[config.mk]
export PLATFORM = ihp-sg13g2
export DESIGN_NAME = alu_seq_flat
export DESIGN_NICKNAME = d
export VERILOG_FILES = /design/src/rtl/alu_seq_if.sv /design/src/rtl/alu_seq.sv /design/src/flat_wrapper.sv
export SDC_FILE = /design/constraint.sdc
export NUM_CORES = 1
export LEC_CHECK = 0
export ABC_AREA = 1
export BUFFER_PORTS_ARGS = -buffer_cell sg13g2_buf_4
export CAP_MARGIN = 20
export CORE_MARGIN = 22
export CORE_UTILIZATION = 56
export DETAILED_ROUTE_END_ITERATION = 8
export PLACE_DENSITY = 0.89
export SYNTH_ARGS = -nofsm -noshare
export SYNTH_HDL_FRONTEND = slang
export SYNTH_SLANG_ARGS = --single-unit
[constraint.sdc]
create_clock -name clk -period 1.4 [get_ports clk]
set_input_delay 0 -clock clk [delete_from_list [all_inputs] [get_ports clk]]
set_output_delay 0 -clock clk [all_outputs]
set_load 0.02 [all_outputs]
[src/rtl/alu_seq_if.sv]
// Request/response and ALU-side bus of the alu_seq execution sequencer.
// slave = sequencer view, master = issuer + ALU view.
interface alu_seq_if #(
    parameter int DW = 16
);
    logic              req_valid;
    logic              req_ready;
    logic              req_func2;
    logic [2:0]        req_func;
    logic [2*DW-1:0]   req_a;
    logic [2*DW-1:0]   req_b;
    logic              req_wide;
    logic              req_use_c;

    logic [DW-1:0]     alu_a;
    logic [DW-1:0]     alu_b;
    logic              alu_cin;
    logic [2:0]        alu_func;
    logic              alu_func2;
    logic [DW-1:0]     alu_out;
    logic              alu_c;
    logic              alu_z;
    logic              alu_v;
    logic              alu_s;

    logic              rsp_valid;
    logic              rsp_ready;
    logic [2*DW-1:0]   rsp_data;

    logic              flag_c;
    logic              flag_z;
    logic              flag_v;
    logic              flag_s;

    modport slave (
        input  req_valid, req_func2, req_func, req_a, req_b, req_wide, req_use_c,
        output req_ready,
        output alu_a, alu_b, alu_cin, alu_func, alu_func2,
        input  alu_out, alu_c, alu_z, alu_v, alu_s,
        output rsp_valid, rsp_data,
        input  rsp_ready,
        output flag_c, flag_z, flag_v, flag_s
    );

    modport master (
        output req_valid, req_func2, req_func, req_a, req_b, req_wide, req_use_c,
        input  req_ready,
        input  alu_a, alu_b, alu_cin, alu_func, alu_func2,
        output alu_out, alu_c, alu_z, alu_v, alu_s,
        input  rsp_valid, rsp_data,
        output rsp_ready,
        input  flag_c, flag_z, flag_v, flag_s
    );
endinterface

[src/rtl/alu_seq.sv]
// Execution-stage sequencer: runs narrow ops in one ALU pass, wide ops in two chained passes.
// Optional flag write port enabled by defining PSW_WRITE_PORT_EN.
module alu_seq #(
    parameter int DW = 16
) (
    input  logic       clk,
    input  logic       rst_n,
`ifdef PSW_WRITE_PORT_EN
    input  logic       psw_we,
    input  logic [3:0] psw_wdata,
`endif
    alu_seq_if.slave   bus
);

    typedef enum logic [1:0] {
        IDLE = 2'd0,
        LO   = 2'd1,
        HI   = 2'd2,
        RESP = 2'd3
    } state_t;

    state_t          state, state_next;

    logic            op_func2;
    logic [2:0]      op_func;
    logic [2*DW-1:0] op_a;
    logic [2*DW-1:0] op_b;
    logic            op_wide;
    logic            op_use_c;
    logic            carry_lo;
    logic            z_lo;
    logic [DW-1:0]   res_lo;
    logic [DW-1:0]   res_hi;
    logic [3:0]      flags;     // {c, z, v, s}

    logic            accept;
    logic            commit;
    logic            wide_eff;
    logic [3:0]      flags_new;

    // Only add/sub/logic codes chain across words; everything else runs narrow.
    assign wide_eff = bus.req_wide && !bus.req_func2 && (bus.req_func <= 3'b100);
    assign accept   = (state == IDLE) && bus.req_valid;
    assign commit   = ((state == LO) && !op_wide) || (state == HI);

    always_comb begin
        // NOTE: every output gets a default first so no path through the case infers a latch.
        state_next    = state;
        bus.req_ready = 1'b0;
        bus.rsp_valid = 1'b0;
        bus.alu_a     = '0;
        bus.alu_b     = '0;
        bus.alu_cin   = 1'b0;
        bus.alu_func  = 3'b111;
        bus.alu_func2 = 1'b0;
        case (state)
            IDLE: begin
                bus.req_ready = 1'b1;
                if (bus.req_valid) state_next = LO;
            end
            LO: begin
                bus.alu_a     = op_a[DW-1:0];
                bus.alu_b     = op_b[DW-1:0];
                bus.alu_cin   = op_use_c & flags[3];
                bus.alu_func  = op_func;
                bus.alu_func2 = op_func2;
                state_next    = op_wide ? HI : RESP;
            end
            HI: begin
                bus.alu_a     = op_a[2*DW-1:DW];
                bus.alu_b     = op_b[2*DW-1:DW];
                bus.alu_cin   = carry_lo;
                bus.alu_func  = op_func;
                bus.alu_func2 = op_func2;
                state_next    = RESP;
            end
            RESP: begin
                bus.rsp_valid = 1'b1;
                if (bus.rsp_ready) state_next = IDLE;
            end
            default: state_next = IDLE;
        endcase
    end

    // Flags from the final pass; zero spans both words on a wide op, shifts never set C/V.
    always_comb begin
        flags_new[3] = bus.alu_c & ~op_func2;
        flags_new[2] = (state == HI) ? (z_lo & bus.alu_z) : bus.alu_z;
        flags_new[1] = bus.alu_v & ~op_func2;
        flags_new[0] = bus.alu_s;
    end

    // NOTE: all sequential state uses non-blocking assignment so every register samples pre-edge values.
    always_ff @(posedge clk or negedge rst_n) begin
        if (!rst_n) begin
            state    <= IDLE;
            op_func2 <= 1'b0;
            op_func  <= '0;
            op_a     <= '0;
            op_b     <= '0;
            op_wide  <= 1'b0;
            op_use_c <= 1'b0;
            carry_lo <= 1'b0;
            z_lo     <= 1'b0;
            res_lo   <= '0;
            res_hi   <= '0;
            flags    <= '0;
        end else begin
            state <= state_next;
            if (accept) begin
                op_func2 <= bus.req_func2;
                op_func  <= bus.req_func;
                op_a     <= bus.req_a;
                op_b     <= bus.req_b;
                op_wide  <= wide_eff;
                op_use_c <= bus.req_use_c;
            end
            if (state == LO) begin
                res_lo   <= bus.alu_out;
                res_hi   <= '0;
                carry_lo <= bus.alu_c;
                z_lo     <= bus.alu_z;
            end
            if (state == HI) res_hi <= bus.alu_out;
            if (commit) begin
                flags <= flags_new;
`ifdef PSW_WRITE_PORT_EN
            end else if (psw_we) begin
                flags <= psw_wdata;
`endif
            end
        end
    end

    assign bus.rsp_data = {res_hi, res_lo};
    assign bus.flag_c   = flags[3];
    assign bus.flag_z   = flags[2];
    assign bus.flag_v   = flags[1];
    assign bus.flag_s   = flags[0];

endmodule

[src/flat_wrapper.sv]
// flat-port wrapper written by rule: the top's interface ports become plain ports
module alu_seq_flat 
#(
    parameter int DW = 16
)
  (clk, rst_n, bus_req_valid, bus_req_func2, bus_req_func, bus_req_a, bus_req_b, bus_req_wide, bus_req_use_c, bus_req_ready, bus_alu_a, bus_alu_b, bus_alu_cin, bus_alu_func, bus_alu_func2, bus_alu_out, bus_alu_c, bus_alu_z, bus_alu_v, bus_alu_s, bus_rsp_valid, bus_rsp_data, bus_rsp_ready, bus_flag_c, bus_flag_z, bus_flag_v, bus_flag_s);
  alu_seq_if #(.DW(DW)) bus_i ();
  input  logic clk;
  input  logic rst_n;
  input wire logic [$bits(bus_i.req_valid)-1:0] bus_req_valid;
  input wire logic [$bits(bus_i.req_func2)-1:0] bus_req_func2;
  input wire logic [$bits(bus_i.req_func)-1:0] bus_req_func;
  input wire logic [$bits(bus_i.req_a)-1:0] bus_req_a;
  input wire logic [$bits(bus_i.req_b)-1:0] bus_req_b;
  input wire logic [$bits(bus_i.req_wide)-1:0] bus_req_wide;
  input wire logic [$bits(bus_i.req_use_c)-1:0] bus_req_use_c;
  output wire logic [$bits(bus_i.req_ready)-1:0] bus_req_ready;
  output wire logic [$bits(bus_i.alu_a)-1:0] bus_alu_a;
  output wire logic [$bits(bus_i.alu_b)-1:0] bus_alu_b;
  output wire logic [$bits(bus_i.alu_cin)-1:0] bus_alu_cin;
  output wire logic [$bits(bus_i.alu_func)-1:0] bus_alu_func;
  output wire logic [$bits(bus_i.alu_func2)-1:0] bus_alu_func2;
  input wire logic [$bits(bus_i.alu_out)-1:0] bus_alu_out;
  input wire logic [$bits(bus_i.alu_c)-1:0] bus_alu_c;
  input wire logic [$bits(bus_i.alu_z)-1:0] bus_alu_z;
  input wire logic [$bits(bus_i.alu_v)-1:0] bus_alu_v;
  input wire logic [$bits(bus_i.alu_s)-1:0] bus_alu_s;
  output wire logic [$bits(bus_i.rsp_valid)-1:0] bus_rsp_valid;
  output wire logic [$bits(bus_i.rsp_data)-1:0] bus_rsp_data;
  input wire logic [$bits(bus_i.rsp_ready)-1:0] bus_rsp_ready;
  output wire logic [$bits(bus_i.flag_c)-1:0] bus_flag_c;
  output wire logic [$bits(bus_i.flag_z)-1:0] bus_flag_z;
  output wire logic [$bits(bus_i.flag_v)-1:0] bus_flag_v;
  output wire logic [$bits(bus_i.flag_s)-1:0] bus_flag_s;
  assign bus_i.req_valid = bus_req_valid;
  assign bus_i.req_func2 = bus_req_func2;
  assign bus_i.req_func = bus_req_func;
  assign bus_i.req_a = bus_req_a;
  assign bus_i.req_b = bus_req_b;
  assign bus_i.req_wide = bus_req_wide;
  assign bus_i.req_use_c = bus_req_use_c;
  assign bus_req_ready = bus_i.req_ready;
  assign bus_alu_a = bus_i.alu_a;
  assign bus_alu_b = bus_i.alu_b;
  assign bus_alu_cin = bus_i.alu_cin;
  assign bus_alu_func = bus_i.alu_func;
  assign bus_alu_func2 = bus_i.alu_func2;
  assign bus_i.alu_out = bus_alu_out;
  assign bus_i.alu_c = bus_alu_c;
  assign bus_i.alu_z = bus_alu_z;
  assign bus_i.alu_v = bus_alu_v;
  assign bus_i.alu_s = bus_alu_s;
  assign bus_rsp_valid = bus_i.rsp_valid;
  assign bus_rsp_data = bus_i.rsp_data;
  assign bus_i.rsp_ready = bus_rsp_ready;
  assign bus_flag_c = bus_i.flag_c;
  assign bus_flag_z = bus_i.flag_z;
  assign bus_flag_v = bus_i.flag_v;
  assign bus_flag_s = bus_i.flag_s;
  alu_seq #(.DW(DW)) u_core (.clk(clk), .rst_n(rst_n), .bus(bus_i));
endmodule
[ihp-sg13g2_excerpts/config.mk]
# Excerpt of ihp-sg13g2/config.mk
# The design's config.mk overrides what is set with ?=.
export DONT_USE_CELLS += \
sg13g2_lgcp_1 \
sg13g2_sighold \
sg13g2_slgcp_1 \
sg13g2_dfrbp_2
export IO_PLACER_V ?= Metal2
export IO_PLACER_H ?= Metal3
export MIN_ROUTING_LAYER    ?= Metal2
export MAX_ROUTING_LAYER    ?= Metal5
[ihp-sg13g2_excerpts/tech.lef]
# Excerpt of ihp-sg13g2/lef/sg13g2_tech.lef
LAYER Metal2
  TYPE ROUTING ;
  DIRECTION VERTICAL ;
  PITCH 0.48 ;
  WIDTH 0.20 ;
END Metal2
LAYER Metal3
  TYPE ROUTING ;
  DIRECTION HORIZONTAL ;
  PITCH 0.42 ;
  WIDTH 0.20 ;
END Metal3
LAYER Metal4
  TYPE ROUTING ;
  DIRECTION VERTICAL ;
  PITCH 0.48 ;
  WIDTH 0.20 ;
END Metal4
LAYER Metal5
  TYPE ROUTING ;
  DIRECTION HORIZONTAL ;
  PITCH 0.42 ;
  WIDTH 0.20 ;
END Metal5
# Excerpt of ihp-sg13g2/lef/sg13g2_stdcell.lef
SITE CoreSite
  CLASS CORE ;
  SIZE 0.48 BY 3.78 ;
END CoreSite
[ihp-sg13g2_excerpts/setRC.tcl]
# Excerpt of ihp-sg13g2/setRC.tcl
# Resistance in kohm and capacitance in pF, per um of wire. Final timing uses extracted values instead.
set_layer_rc -layer Metal2 -resistance 2.53519E-03 -capacitance 1.69121E-04
set_layer_rc -layer Metal3 -resistance 1.54329E-03 -capacitance 1.82832E-04
set_layer_rc -layer Metal4 -resistance 6.31424E-04 -capacitance 1.66454E-04
set_layer_rc -layer Metal5 -resistance 6.84051E-04 -capacitance 8.57431E-05
set_wire_rc -signal -resistance 2.07259E-03 -capacitance 1.73072E-04
set_wire_rc -clock -resistance 2.48603E-03 -capacitance 1.44812E-04
[ihp-sg13g2_excerpts/cells.lib]
/* Excerpt of the cell library that the flow read, with its values unchanged. Cells: for some kinds
   of gate, the type with the most total area after synthesis of the first run. Some cells of the
   worst setup path after layout of the first run are included. Some of that path's arcs have their
   delay table, with only the index points near the path's slews and loads. Of an arc's conditions,
   only those that set its delay on the path are kept. Further tables are examples, with their first
   few index points only. Everything else is left out. */
/* ihp-sg13g2/lib/sg13g2_stdcell_typ_1p20V_25C.lib */
library (sg13g2_stdcell_typ_1p20V_25C) {
  delay_model : table_lookup;
  capacitive_load_unit (1,pf);
  leakage_power_unit : "1pW";
  time_unit : "1ns";
  voltage_unit : "1V";
  input_threshold_pct_fall : 50;
  input_threshold_pct_rise : 50;
  nom_temperature : 25;
  nom_voltage : 1.2;
  output_threshold_pct_fall : 50;
  output_threshold_pct_rise : 50;
  slew_lower_threshold_pct_fall : 20;
  slew_lower_threshold_pct_rise : 20;
  slew_upper_threshold_pct_fall : 80;
  slew_upper_threshold_pct_rise : 80;
  operating_conditions (sg13g2_stdcell_typ_1p20V_25C) {
    process : 1;
    temperature : 25;
    voltage : 1.2;
  }
  lu_table_template (TIMING_DELAY_7x7ds1) {
    variable_1 : input_net_transition;
    variable_2 : total_output_net_capacitance;
  }
  power_lut_template (passive_POWER_7x1ds1) {
    variable_1 : input_transition_time;
  }
  cell (sg13g2_buf_2) {
    area : 9.072;
    pin (X) {
      direction : "output";
      function : "A";
      max_capacitance : 0.6;
      timing () {
        related_pin : "A";
        timing_sense : positive_unate;
        timing_type : combinational;
        cell_rise (TIMING_DELAY_7x7ds1) {
          index_1 ("0.0186, 0.0966, 0.174");
          index_2 ("0.001, 0.0468");
          values ( \
            "0.0560683, 0.126202", \
            "0.0935084, 0.164723", \
            "0.117733, 0.190429" \
          );
        }
      }
    }
    pin (A) {
      direction : "input";
      capacitance : 0.00261926;
    }
  }
  cell (sg13g2_dfrbpq_1) {
    area : 48.9888;
    cell_leakage_power : 510.516;
    pin (Q) {
      direction : "output";
      function : "IQ";
      max_capacitance : 0.3;
    }
    pin (CLK) {
      direction : "input";
      capacitance : 0.00276968;
      internal_power () {
        rise_power (passive_POWER_7x1ds1) {
          index_1 ("0.0186, 0.0966, 0.174");
          values ( \
            "0.0110468, 0.0106605, 0.0106869" \
          );
        }
      }
    }
    pin (D) {
      direction : "input";
      capacitance : 0.00141962;
    }
    pin (RESET_B) {
      direction : "input";
      capacitance : 0.00508666;
    }
    ff (IQ,IQN) {
      clear : "RESET_B'";
      clocked_on : "CLK";
      next_state : "D";
    }
  }
  cell (sg13g2_dfrbpq_2) {
    area : 50.8032;
    pin (Q) {
      direction : "output";
      function : "IQ";
      max_capacitance : 0.6;
      timing () {
        related_pin : "CLK";
        timing_sense : non_unate;
        timing_type : rising_edge;
        cell_rise (TIMING_DELAY_7x7ds1) {
          index_1 ("0.0186, 0.0966");
          index_2 ("0.001, 0.0468");
          values ( \
            "0.167479, 0.239245", \
            "0.205028, 0.276785" \
          );
        }
      }
    }
    pin (CLK) {
      direction : "input";
      capacitance : 0.00277906;
    }
    pin (D) {
      direction : "input";
      capacitance : 0.00142328;
    }
    pin (RESET_B) {
      direction : "input";
      capacitance : 0.00513072;
    }
    ff (IQ,IQN) {
      clear : "RESET_B'";
      clocked_on : "CLK";
      next_state : "D";
    }
  }
  cell (sg13g2_inv_1) {
    area : 5.4432;
    cell_leakage_power : 63.0032;
    pin (Y) {
      direction : "output";
      function : "!(A)";
      max_capacitance : 0.3;
      timing () {
        related_pin : "A";
        timing_sense : negative_unate;
        timing_type : combinational;
        cell_fall (TIMING_DELAY_7x7ds1) {
          index_1 ("0.0186, 0.0966");
          index_2 ("0.001, 0.0234, 0.039");
          values ( \
            "0.0198838, 0.0721482, 0.106608", \
            "0.0396842, 0.11785, 0.155482" \
          );
        }
      }
    }
    pin (A) {
      direction : "input";
      capacitance : 0.00286745;
    }
  }
  cell (sg13g2_nand2_1) {
    area : 7.2576;
    cell_leakage_power : 81.2456;
    pin (Y) {
      direction : "output";
      function : "!(A*B)";
      max_capacitance : 0.3;
      timing () {
        related_pin : "A";
        timing_sense : negative_unate;
        timing_type : combinational;
        cell_fall (TIMING_DELAY_7x7ds1) {
          index_1 ("0.0186, 0.0966");
          index_2 ("0.001, 0.0234");
          values ( \
            "0.0301493, 0.124142", \
            "0.0529312, 0.165599" \
          );
        }
      }
    }
    pin (A) {
      direction : "input";
      capacitance : 0.00288593;
    }
    pin (B) {
      direction : "input";
      capacitance : 0.00297812;
    }
  }
  cell (sg13g2_nor2_2) {
    area : 10.8864;
    pin (Y) {
      direction : "output";
      function : "!(A+B)";
      max_capacitance : 0.3;
      timing () {
        related_pin : "B";
        timing_sense : negative_unate;
        timing_type : combinational;
        cell_rise (TIMING_DELAY_7x7ds1) {
          index_1 ("0.0186, 0.0966, 0.174");
          index_2 ("0.001, 0.0234");
          values ( \
            "0.0310609, 0.0993172", \
            "0.0515849, 0.133242", \
            "0.062146, 0.161613" \
          );
        }
      }
    }
    pin (A) {
      direction : "input";
      capacitance : 0.00580332;
    }
    pin (B) {
      direction : "input";
      capacitance : 0.00560432;
    }
  }
  cell (sg13g2_o21ai_1) {
    area : 9.072;
    cell_leakage_power : 126.64;
    pin (Y) {
      direction : "output";
      function : "!((A1+A2)*B1)";
      max_capacitance : 0.3;
      timing () {
        related_pin : "B1";
        timing_sense : negative_unate;
        timing_type : combinational;
        when : "(!A1 * A2)";
        cell_rise (TIMING_DELAY_7x7ds1) {
          index_1 ("0.0186, 0.0966, 0.174");
          index_2 ("0.001, 0.0234");
          values ( \
            "0.0262113, 0.103863", \
            "0.049992, 0.147256", \
            "0.0625123, 0.18345" \
          );
        }
      }
    }
    pin (A1) {
      direction : "input";
      capacitance : 0.00337155;
    }
    pin (A2) {
      direction : "input";
      capacitance : 0.0033406;
    }
    pin (B1) {
      direction : "input";
      capacitance : 0.00320963;
    }
  }
}
; ---- Yosys cells after proc, flatten, opt, wreduce, memory -nomap -nowiden
; Cells that the tools add are included.
[word_totals]
memories = 0
elab_cells = 48
ram_bits = 0
latch_bits = 0
inputBits = 94
rom_bits = 0
register_bits = 110
[op_classes]
reduce_logical = 11
n_eq_ne = 5
div_mod_pow = 0
n_addsub = 0
muxes = 14
magnitude_cmp = 1
bitwise_logic = 5
n_mul = 0
shifts = 0
[op_table]
columns = op, count
row1 = $pmux W16 S2, 2
row2 = $mux W16, 2
row3 = $pmux W2 S4, 1
row4 = $mux W1, 5
row5 = $and A1 B1 Y1, 4
row6 = $eq A2 B2 Y1 const B, 2
row7 = $logic_and A1 B1 Y1, 4
row8 = $mux W2, 2
row9 = $ne A2 B2 Y1 const B, 2
row10 = $le A3 B3 Y1 const B, 1
row11 = $mux W3, 1
row12 = $eq A2 B1 Y1 const B, 1
row13 = $logic_not A1 Y1, 2
row14 = $logic_not A2 Y1, 1
row15 = $pmux W1 S2, 1
row16 = $reduce_and A2 Y1, 1
row17 = $reduce_bool A2 Y1, 1
row18 = $reduce_or A2 Y1, 1
row19 = $logic_or A1 B1 Y1, 1
row20 = $not A1 Y1, 1

; ---- Longest topological paths before layout
; Gate-level depths: netlist of the first run.
[depth]
ltp_word = 3
depth_mapped = 7
depth_no_buf = 6

; ---- Worst setup path after synthesis of the first run
; Ideal clock, no wire load.
[synth_timing]
path_kind = register to register
startpoint = reg u_core.state[0]
endpoint = reg u_core.res_lo[15]
path_stages_with_launch = 7
t_arrival_ps = 695
n_path_buf = 2
period_less_slack_ps = 818
slack_ps = 582
cell_sequence = dfrbpq_1 -> inv_1 -> nor2_2 -> buf_8 -> buf_4 -> nor2_1 -> a21oi_1
[synth_via]
elab_chain_cells = 1
[synth_rtl]
columns = element, line
row1 = start: declaration, alu_seq.sv:22  ; state_t state, state_next;
row2 = start signal: assignment, alu_seq.sv:109  ; state <= state_next;
row3 = $eq A2 B1 Y1, alu_seq.sv:118  ; if (state == LO) begin
row4 = end signal: assignment, alu_seq.sv:119  ; res_lo <= bus.alu_out;
row5 = end: declaration, alu_seq.sv:32  ; logic [DW-1:0] res_lo;
; No other way between the ends.
; A chain may end at the register's enable or synchronous reset.

; ---- Final worst setup path of the first run
[layout_timing]
startpoint = reg u_core.state[1]
endpoint = out bus_alu_b[12]
[layout_via]
elab_chain_cells = 2
word_cells_on_any_way = 3
[layout_rtl]
columns = element, line
row1 = $eq A2 B2 Y1 / $eq A2 B1 Y1 (equally long branches), alu_seq.sv:56  ; case (state)
row2 = $pmux W16 S2 (*), alu_seq.sv:56
row3 = end: declaration, flat_wrapper.sv:19  ; output wire logic [$bits(bus_i.alu_b)-1:0] bus_alu_b;
; Mark *: on every way between the ends. The rest lies on a longest branch, timed or not.

; ---- Use of the excerpt's cells after synthesis of the first run
[synth_cell_usage]
columns = cell_type, count, total_area_um2
row1 = dfrbpq_1, 110, 5388.8
row2 = o21ai_1, 122, 1106.8
row3 = nand2_1, 132, 958.0
row4 = inv_1, 96, 522.5
row5 = buf_2, 9, 81.6
row6 = nor2_2, 3, 32.7
row7 = other types (10), 74, 820.1
row8 = total, 546, 8910.5

; ---- Slew, load and delay along the final worst setup path of the first run
; Extracted parasitics: loads include the wires, and delays are computed at the effective capacitance, not at the whole load.
[layout_path_start]
path_kind = register to output
launch_clk_at_ns = 0.3329
[layout_path_arcs]
columns = cell_type, pins, edges, wire_delay_in_ns, input_slew_ns, fanout, load_pF, cell_delay_ns, out_arrival_ns
row1 = dfrbpq_2, CLK to Q, rise to rise, 0.0000, 0.0369, 7, 0.0298, 0.2213, 0.5542
row2 = inv_1, A to Y, rise to fall, 0.0002, 0.0714, 3, 0.0153, 0.0776, 0.6320
row3 = nor2_2, B to Y, fall to rise, 0.0001, 0.0628, 2, 0.0170, 0.0970, 0.7291
row4 = buf_8, A to X, rise to rise, 0.0001, 0.0906, 8, 0.0553, 0.1116, 0.8408
row5 = buf_2, A to X, rise to rise, 0.0024, 0.0421, 8, 0.0361, 0.1211, 0.9642
row6 = nand2_1, A to Y, rise to fall, 0.0001, 0.0828, 1, 0.0072, 0.0790, 1.0434
row7 = o21ai_1, B1 to Y, fall to rise, 0.0001, 0.0609, 1, 0.0139, 0.0899, 1.1334
row8 = buf_4, A to X, rise to rise, 0.0003, 0.1684, 1, 0.0244, 0.1598, 1.2935
[layout_path_end]
t_arrival_ns = 1.2939
t_required_ns = 1.4000
slack_ns = 0.1061

==> impl_summary.txt, run 1 <==
----------------------------------------------------
[Outcome]
  Run status ... finished, violations left
  Violated checks ... max-fanout violations

[Synthesis]
  Share of the synthesized area in compound gates (AO/OA/AOI/OAI) ... around 14%
  Post-Synthesis Cells ... roughly 550
  Net count after synthesis ... between 600 and 700
  Number of warnings issued by yosys ... 1
  Fraction of the yosys area taken by sequential cells ... about three fifths
  Distinct cells, synth ... 16
  Area of the mapped netlist ... 0.008911 mm2
  Main synth FF type ... dfrbpq_1
  Top cells by count, synth ... nand2_1, o21ai_1, dfrbpq_1
  Post-synthesis mux area share ... 0%
  XOR/XNOR share of the synthesized area ... 0%
  Library cell with the largest summed area after synthesis ... dfrbpq_1
  Largest family of logic cells by synthesized area ... compound AO/OA/AOI/OAI gates
  Post-synth top area share ... between 60% and 70%
  Post-synthesis share of cell area spent on and, or, nand and nor gates ... between 10 and 15%
  Flip-flop and latch count after synthesis ... 110
  Most numerous cell in the Yosys netlist ... nand2_1
  Syn_area_per_cell ... between 15 and 20 um2
  Main area contributors after synthesis ... dfrbpq_1, o21ai_1, nand2_1

[Floorplan]
  Y dimension of the die ... between 150 and 200 um
  Initial core utilization ... a little under three fifths
  Number of tap cells inserted ... 0
  DIE AREA ... 0.02895 mm2
  I/O pin cnt ... 169
  Horizontal die dimension ... 170.1 um
  Core area ... 0.01569 mm2
  Row Count ... 33

[Power]
  Power Dens Cells ... approximately 990 mW/mm2
  Worst VDD drop ... about 16000 uV
  Leakage power ... a little under 0.3 uW

[Detailed routing]
  Metal4 layer wire length in the routed design ... 1670 um
  Metal3 layer wire length in the routed design ... 10950 um
  Total via count after detailed routing ... 5185
  Remaining DRCs ... 0
  Final antenna-violating net count ... 0
  Via/cell ratio ... roughly 6.0
  DR iter-0 viols ... between 300 and 400
  Post-detailed-route wirelength per cell ... roughly 30 um
  Number of detailed-route iterations in the first pass ... 5
  Total length of routed wires ... about 27000 um
  Routed Metal2 length ... roughly 14000 um

[Place]
  RD Place Congestion ... between 0.5 and 0.6
  Placed wire-length estimate ... between 15000 and 20000 um
  Post-placement worst setup slack ... approximately 160 ps
  IO Port Bufs ... roughly 170

[GRT]
  Congestion Overflow GR ... 0
  Antenna violations before repair ... 0
  Pin count of the biggest net entering global routing ... 17
  Global routing usage summed across all routing layers ... about 12%
  Wire length of the first global-routing pass ... 38860 um
  Vias in the first global route ... 5173

[Worst setup path]
  Register-to-register setup slack ... ~130 ps
  Highest fanout seen on the critical path ... 8
  Start-to-end type of the worst setup path ... reg -> out
  Data required time at the worst endpoint ... 1400 ps
  Arrival time reported for the critical path endpoint ... around 1300 ps
  Crit. End Element ... output port
  Worst reg2reg path startpoint ... u_core.state[0]
  Worst r2r path cells ... 6
  Kind of start point of the critical path ... register
  Capture point of the worst reg-to-reg path ... u_core.op_a[10]

[Worst hold path]
  Hold crit path type ... in -> reg
  Worst Hold Launch ... bus_req_a[7]
  Worst hold path stage count ... 4
  Endpoint of the worst hold-timing path ... u_core.op_a[7]

[STA]
  Unrepaired setup endpoints after global routing ... false
  Max Transition Viols Final ... 0
  Setup violation total in the final timing report ... 0
  Final critical delay including setup and external delays ... 1294 ps
  Final critical-path share of the clock period ... slightly above 90%
  Post-Route Setup TNS ... 0 ps
  Number of max-fanout violations in the final report ... 1
  Slew margin rel. ... a little under 90%
  Hold Vio Cnt, Final ... 0
  Pin slew with the least headroom to its limit ... ~290 ps
  Minimum setup slack in the final design ... approximately 110 ps
  Post-route clock skew ... around 3.5 ps
  Maximum achievable frequency ... slightly below 800 MHz

[Flow run]
  Max cap viols ... 0

[Clock network]
  Number of sinks driven by the clock tree ... 110
  CTS Root Buffer Type ... buf_4
  Clock-pin slew on the worst setup and hold paths ... approximately 40 ps
  Clock latency reported for the late side of the worst-skew pair ... approximately 340 ps
  Total clock buffers created by CTS ... 17
  Buffer levels on the longest clock path ... 2
  Clock tree from TritonCTS ... done
  Count of H-tree levels built during CTS ... 4

[Finish]
  Area added between synthesis and finish ... 51.03%
  Fraction of final layout cells sized beyond drive strength 1 ... approximately a quarter
  Ant diodes ... 0
  Layout Nets ... 965
  Final-layout fill cell count ... 483

----------------------------------------------------
power breakdown:
part	switching [uW]	total [uW]	internal, uW
logic	2780	4910	2130
registers	514	6780	6270
clock network	747	1610	867
total	4040	13300	9260
kinds of logic (layout without fill, tap and decap cells):
| group | Yosys count | after routing |
|---|---|---|
| simple gates | 170 | 170 |
| compound gates | 140 | 140 |
| buf+inv | 126 | 451 |
| flops | 110 | 110 |
final cells by class:
class,count,area [um2],area share [%]
Inverter,97,535.2,3.977
Timing Repair Buffer,335,4589,34.10
Clock inverter,2,10.89,0.08090
Multi-Input combinational cell,310,2538,18.86
Clock buffer,17,391.9,2.912
Sequential cell,110,5392,40.07
layout by cell type (no fill, tap or decap):
master	n
buf_4	172
nand2_1	132
o21ai_1	122
dfrbpq_1	108
inv_1	97
dlygate4sd3_1	94
buf_1	59
nor2_1	22
buf_8	19
a21oi_1	18
buf_2	8
nand3_1	7
nor2_2	3
nand2b_1	3
nor2b_1	2
dfrbpq_2	2
inv_2	1
inv_4	1
nor3_1	1
critical path, cell delays in order (launching register included):
cell      delay, ps
dfrbpq_2        220
inv_1            80
nor2_2          100
buf_8           110
buf_2           120
nand2_1          80
o21ai_1          90
buf_4           160
how the worst max path moves through the flow:
stage / endpoint / startpoint / slack (ps) / cells past startpoint
after global placement: u_core.op_a[26] / u_core.state[0] / 310 / 6
after floorplan: u_core.res_lo[15] / u_core.state[0] / 580 / 6
after global routing: bus_alu_b[5] / u_core.state[0] / 7 / 7
after CTS: bus_alu_b[5] / u_core.state[0] / 20 / 7
after detailed placement: u_core.op_a[2] / u_core.state[0] / 160 / 6
final: bus_alu_b[12] / u_core.state[1] / 110 / 7
stage by stage:
stage	std cells	util (%)	total power [uW]	area, um2	hold WS, ps
after floorplan	546	-	9089	8911	97.01
after global placement	754	72.97	10950	11450	164.3
after detailed placement	755	73.02	11150	11450	167.9
after CTS	870	85.55	12960	13420	190.7
after global routing	871	85.79	13870	13460	184.7
final	871	85.79	13300	13460	209.9
registers in the layout (all words and copies together) (netlist names):
| signal | flops |
|---|---|
| u_core.op_a | 32 |
| u_core.op_wide | 1 |
| u_core.res_hi | 16 |
| u_core.carry_lo | 1 |
| u_core.op_func2 | 1 |
| u_core.op_use_c | 1 |
| u_core.flags | 4 |
| u_core.op_b | 32 |
| u_core.op_func | 3 |
| u_core.res_lo | 16 |
| u_core.z_lo | 1 |
| u_core.state | 2 |
repair_timing:
action	CTS	global route
pin swaps	1	2
gates cloned	0	0
endpoints found under the hold margin	115	0
hold buffers	94	0
endpoints found under the setup margin	15	35
setup buffers	2	1
resized for setup	5	8
metal layers:
metal / track usage, % / part of all wire [%]
Metal5: 0 / 0.22
Metal4: 1.277 / 6.3
Metal3: 17.20 / 41
Metal2: 31.84 / 52
(Power assumes the default switching activity.)
==> inputs of run 2 (changes only) <==
Settings changed: CORE_MARGIN 22 to 35, REMOVE_ABC_BUFFERS from default to 1.
==> run 2 against run 1 <==
Net effect: the flow still finishes with violations (max-fanout violations); clock power about the same; setup slack got worse by 46 ps; global-route usage down 2.3 points; die area increased by 33%; core utilization grew 2.2 points; combinational power about the same; via count decreased by 1.5%; sequential power is essentially flat; critical path depth decreased by 1; design area shrank 0.50%; largest cell class unchanged.
==> impl_summary.txt, run 2 (synthesized netlist as in run 1, its figures left out) <==
----------------------------------------------------
[Place]
  Placed wire-length estimate ... 18830 um
  Placed cell count ... ~750
  RD Place Congestion ... ~0.62
  IO Port Bufs ... around 170

[Worst setup path]
  Arrival time reported for the critical path endpoint ... ~1300 ps
  Worst reg2reg path startpoint ... u_core.state[0]
  Data required time at the worst endpoint ... 1400 ps
  Worst r2r path cells ... 6
  Start-to-end type of the worst setup path ... reg -> out
  Crit. End Element ... output port
  Source of the critical timing path ... u_core.state[0]
  Kind of start point of the critical path ... register
  Highest fanout seen on the critical path ... 8

[STA]
  Worst hold slack ... between 200 and 250 ps
  Max Transition Viols Final ... 0
  Setup violation total in the final timing report ... 0
  Slew margin rel. ... 90.08%
  Number of max-fanout violations in the final report ... 1
  Final critical delay including setup and external delays ... between 1000 and 1500 ps
  Final critical-path share of the clock period ... roughly 96%
  Post-route clock skew ... ~4.5 ps
  Hold Vio Cnt, Final ... 0
  Pin slew with the least headroom to its limit ... around 250 ps
  Maximum achievable frequency ... approximately 750 MHz
  Unrepaired setup endpoints after global routing ... true

[Power]
  Leakage power ... around 0.27 uW
  Combinational share of power ... a little under two fifths
  Sequential fraction of design power ... around half
  Overall power of the completed layout ... around 13000 uW
  Power Dens Cells ... slightly below 1000 mW/mm2
  Sw power ... about 4000 uW
  Int Power ... 9233 uW
  Switching portion of total power ... a little under a third
  Worst VDD drop ... between 20000 and 25000 uV
  Clock network power share ... between 10% and 20%

[GRT]
  Wire length of the first global-routing pass ... about 42000 um
  Pin count of the biggest net entering global routing ... 17
  Vias in the first global route ... ~5200
  Antenna violations before repair ... 0
  Congestion Overflow GR ... 0
  Global routing usage summed across all routing layers ... under 10%

[Detailed routing]
  DR iter-0 viols ... 365
  Total length of routed wires ... roughly 29000 um
  Via/cell ratio ... about 5.9
  Number of detailed-route iterations in the first pass ... 4
  Post-detailed-route wirelength per cell ... between 30 and 40 um
  Total via count after detailed routing ... roughly 5100
  Final antenna-violating net count ... 0
  Remaining DRCs ... 0

[Flow run]
  Max cap viols ... 0

[Finish]
  Most frequent cells in the layout ... buf_4, nand2_1, o21ai_1
  Layout Nets ... 960
  Layout Cells excl Fill ... between 800 and 900
  Area added between synthesis and finish ... 50.28%
  Ant diodes ... 0
  Fraction of final layout cells sized beyond drive strength 1 ... between 20% and 30%
  Commonest non-fill, non-tap cell in the layout ... buf_4
  Registers with the highest flip-flop counts ... u_core.op_a (32), u_core.op_b (32)
  Final-layout fill cell count ... about 420

[Worst hold path]
  Worst Hold Launch ... bus_req_a[21]
  Hold crit path type ... in -> reg
  Worst hold path stage count ... 4

[Floorplan]
  Row Count ... 32
  Horizontal die dimension ... approximately 200 um
  Core area ... around 0.015 mm2
  Initial core utilization ... ~60%
  Number of tap cells inserted ... 0
  Y dimension of the die ... about 200 um
  I/O pin cnt ... approximately 170
  DIE AREA ... between 0.03 and 0.04 mm2

[Clock network]
  Clock-pin slew on the worst setup and hold paths ... about 40 ps
  Clock tree from TritonCTS ... done
  Number of sinks driven by the clock tree ... 110
  CTS Root Buffer Type ... buf_4
  Clock latency reported for the late side of the worst-skew pair ... ~340 ps
  Buffer levels on the longest clock path ... 2
  Total clock buffers created by CTS ... 17
  Count of H-tree levels built during CTS ... 4

[Outcome]
  Violated checks ... max-fanout violations
  Run status ... finished, violations left

----------------------------------------------------
[run 2: changes by cell type in the layout (fill, tap and decap cells not counted)]
cell,before,now
nor2_1,22,21
dfrbpq_1,108,109
dfrbpq_2,2,1
buf_2,8,13
buf_8,19,18
buf_1,59,53
buf_4,172,169
inv_4,1,0
inv_2,1,2
nor2_2,3,4
[run 2: worst max-delay path: stages, from the launching register on]
cell and delay (ps):
dfrbpq_1 250, inv_1 100, nor2_2 90, inv_2 80, buf_2 160, o21ai_1 170
buf_4 160
[run 2: power by group through the flow]
stage | Sequential (uW) | Clock [uW] | Combinational [uW]
floorplan | 6860 | 0 | 2080
global placement | 6700 | 0 | 4280
detailed placement | 6750 | 0 | 4450
CTS | 6720 | 1600 | 4710
global route | 6850 | 1730 | 5310
finish | 6760 | 1620 | 4930
[run 2: repair_timing]
action                                 CTS  global route
pin swaps                                2             1
setup buffers                            5             0
endpoints found under the hold margin  112             0
setup endpoints to repair               15            20
hold buffers                            94             0
gates resized for setup                  5            10
[run 2: layout make-up]
class	instances	area (um2)	area share, %
clock buffers	17	391.9	2.927
multi-input cells	310	2542	18.98
clock inverters	2	10.89	0.08130
repair buffers	330	4523	33.78
inverters	97	531.6	3.970
flip-flops and latches	110	5391	40.26
[run 2: worst paths after layout]
check	end	slack (ps)
max in group asynchronous	u_core.res_lo[3]	580
setup / recovery	bus_alu_b[11]	60
min in group asynchronous	u_core.op_b[29]	270
hold reg to reg	u_core.res_hi[4]	300
hold / removal	u_core.op_a[21]	210
setup reg to reg	u_core.op_a[2]	110
[run 2: per-stage QoR]
step	area (um2)	setup slack, ps	utilization [%]	TNS [ps]
detailed placement	11380	235.3	74.82	0
floorplan	8457	-3546	-	-243340
global placement	11380	290.2	74.82	0
CTS	13360	26.51	87.86	0
finish	13390	60.17	88.02	0
global route	13390	-19.88	88.02	-32.93
[run 2: routing by layer]
metal	track usage (%)	vias to the layer above	routed length (um)
Metal1	-	2429	-
Metal2	24.31	2427	14680
Metal3	15.26	246	12550
Metal4	0.4009	4	1449
Metal5	0	-	13
==> inputs of run 3 (changes only) <==
Settings changed: CELL_PAD_IN_SITES_DETAIL_PLACEMENT from default to 1, CELL_PAD_IN_SITES_GLOBAL_PLACEMENT from default to 2, CORE_UTILIZATION 56 to 35, PLACE_DENSITY 0.89 to 0.88, REMOVE_ABC_BUFFERS 1 to default, TNS_END_PERCENT from default to 1.
==> run 3 against run 2 <==
Net effect: the flow still finishes with violations (max-fanout violations); clock power grew 60%; setup slack improved by 43 ps; clock-buffer cell count stayed put; critical endpoint is now bus_alu_b[12]; largest power group unchanged.
==> impl_summary.txt, run 3 (synthesized netlist as in run 1, its figures left out) <==
----------------------------------------------------
[Outcome]
  Run status ... finished, violations left
  Violated checks ... max-fanout violations

[Detailed routing]
  Number of detailed-route iterations in the first pass ... 4
  Metal4 layer wire length in the routed design ... between 40 and 50 um
  DR iter-0 viols ... approximately 120
  Final antenna-violating net count ... 0
  Metal3 layer wire length in the routed design ... about 12000 um
  Via/cell ratio ... 5.271
  Remaining DRCs ... 0
  Total length of routed wires ... roughly 27000 um
  Total via count after detailed routing ... ~4700
  Routed Metal2 length ... 15030 um
  Post-detailed-route wirelength per cell ... about 31 um

[STA]
  Post-Route Setup TNS ... 0 ps
  Maximum achievable frequency ... roughly 770 MHz
  Post-route clock skew ... approximately 11 ps
  Final critical-path share of the clock period ... between 90% and 100%
  Max Transition Viols Final ... 0
  Pin slew with the least headroom to its limit ... 248.7 ps
  Slew margin rel. ... about nine tenths
  Final critical delay including setup and external delays ... roughly 1300 ps
  Hold Vio Cnt, Final ... 0
  Setup violation total in the final timing report ... 0
  Number of max-fanout violations in the final report ... 1

[Floorplan]
  Y dimension of the die ... ~230 um
  Core area ... roughly 0.025 mm2
  I/O pin cnt ... about 170
  DIE AREA ... between 0.05 and 0.06 mm2
  Initial core utilization ... 36.08%
  Number of tap cells inserted ... 0
  Horizontal die dimension ... about 230 um
  Row Count ... 41

[Place]
  Placed wire-length estimate ... between 20000 and 25000 um
  Placement-stage cell area ... 0.01156 mm2
  RD Place Congestion ... ~0.57
  IO Port Bufs ... between 150 and 200
  Placed cell count ... about 760

[Power]
  Combinational share of power ... about 35%
  Leakage power ... 0.7208 uW
  Int Power ... around 10000 uW
  Clock network power share ... 18.2%
  Sequential fraction of design power ... a little under half
  Worst VDD drop ... around 8300 uV
  Power Dens Cells ... ~1000 mW/mm2
  Switching portion of total power ... roughly 28%
  Overall power of the completed layout ... 14250 uW
  Sw power ... 4054 uW

[Flow run]
  Max cap viols ... 0

[Finish]
  Ant diodes ... 0
  Registers with the highest flip-flop counts ... u_core.op_a (32), u_core.op_b (32)
  Commonest non-fill, non-tap cell in the layout ... buf_4
  Final core utilization ... ~56%
  Most frequent cells in the layout ... buf_4, nand2_1, o21ai_1
  Post-route cell area ... about 0.014 mm2
  Fraction of final layout cells sized beyond drive strength 1 ... 24.01%
  Layout Cells excl Fill ... around 880
  Area added between synthesis and finish ... 56.51%
  Layout Nets ... approximately 980

[Worst setup path]
  Crit. End Element ... output port
  Source of the critical timing path ... u_core.state[0]
  Highest fanout seen on the critical path ... 7
  Worst reg2reg path startpoint ... u_core.state[0]
  Start-to-end type of the worst setup path ... reg -> out
  Data required time at the worst endpoint ... around 1400 ps
  Kind of start point of the critical path ... register
  Arrival time reported for the critical path endpoint ... about 1300 ps
  Worst r2r path cells ... 7

[Worst hold path]
  Worst hold path stage count ... 4
  Hold crit path type ... in -> reg
  Worst Hold Launch ... bus_req_a[1]

[GRT]
  Wire length of the first global-routing pass ... roughly 39000 um
  Congestion Overflow GR ... 0
  Vias in the first global route ... 5198
  Antenna violations before repair ... 0
  Global routing usage summed across all routing layers ... between 6 and 7%
  Pin count of the biggest net entering global routing ... 17

[Clock network]
  Clock latency reported for the late side of the worst-skew pair ... 310 ps
  Number of sinks driven by the clock tree ... 110
  Buffer levels on the longest clock path ... 2
  Total clock buffers created by CTS ... 17
  Clock tree from TritonCTS ... done
  Count of H-tree levels built during CTS ... 4
  Clock-pin slew on the worst setup and hold paths ... about 30 ps
  CTS Root Buffer Type ... buf_8

----------------------------------------------------
-- run 3: what timing repair did --
action                                  4_1_cts  5_1_grt
hold buffers                                 94        0
pin swaps                                     0        2
endpoints found under the setup margin        5       37
resized for setup                             2        9
setup buffers                                 0        6
hold endpoints to repair                    112        0
-- run 3: stage by stage --
step	worst slack (ps)	hold slack, ps
3_5_place_dp	258.3	170.3
5_1_grt	-14.19	211.6
2_1_floorplan	582.2	97.01
3_3_place_gp	340.9	165.2
6_report	103.6	240.5
4_1_cts	-3.461	213.8
-- run 3: cell type report --
class | count | area, um2
Multi-Input combinational cell | 310 | 2538
Timing Repair Buffer | 347 | 4719
Clock inverter | 2 | 10.89
Clock buffer | 17 | 749.3
Fill cell | 1590 | 10750
Sequential cell | 110 | 5392
Inverter | 97 | 535.2
-- run 3: critical path: stages, from the launching register on --
cell and delay, ps:
dfrbpq_2 220, inv_2 50, nor2_2 130, inv_4 60
buf_8 80, buf_1 70, buf_1 100, o21ai_1 130
buf_4 140
-- run 3: routing by layer --
metal	share of wire, %	global-route usage (%)
Metal2	55	17.05
Metal3	44	10.75
Metal5	0	0
Metal4	0.17	0
-- run 3: final timing paths --
check	endpoint	slack (ps)
worst max-delay path	bus_alu_b[12]	100
worst min-delay path	u_core.op_a[1]	240
worst max register to register	u_core.res_lo[7]	290
worst min register to register	u_core.op_wide	290
max in group asynchronous	u_core.flags[2]	580
min in group asynchronous	u_core.op_b[6]	300
-- run 3: power groups by stage --
stage	clock network (uW)	logic [uW]	registers [uW]
finish	2600	4930	6720
global route	2760	5430	6830
CTS	2650	4880	6720
detailed placement	0	4650	6750
global placement	0	4510	6710
floorplan	0	2230	6850
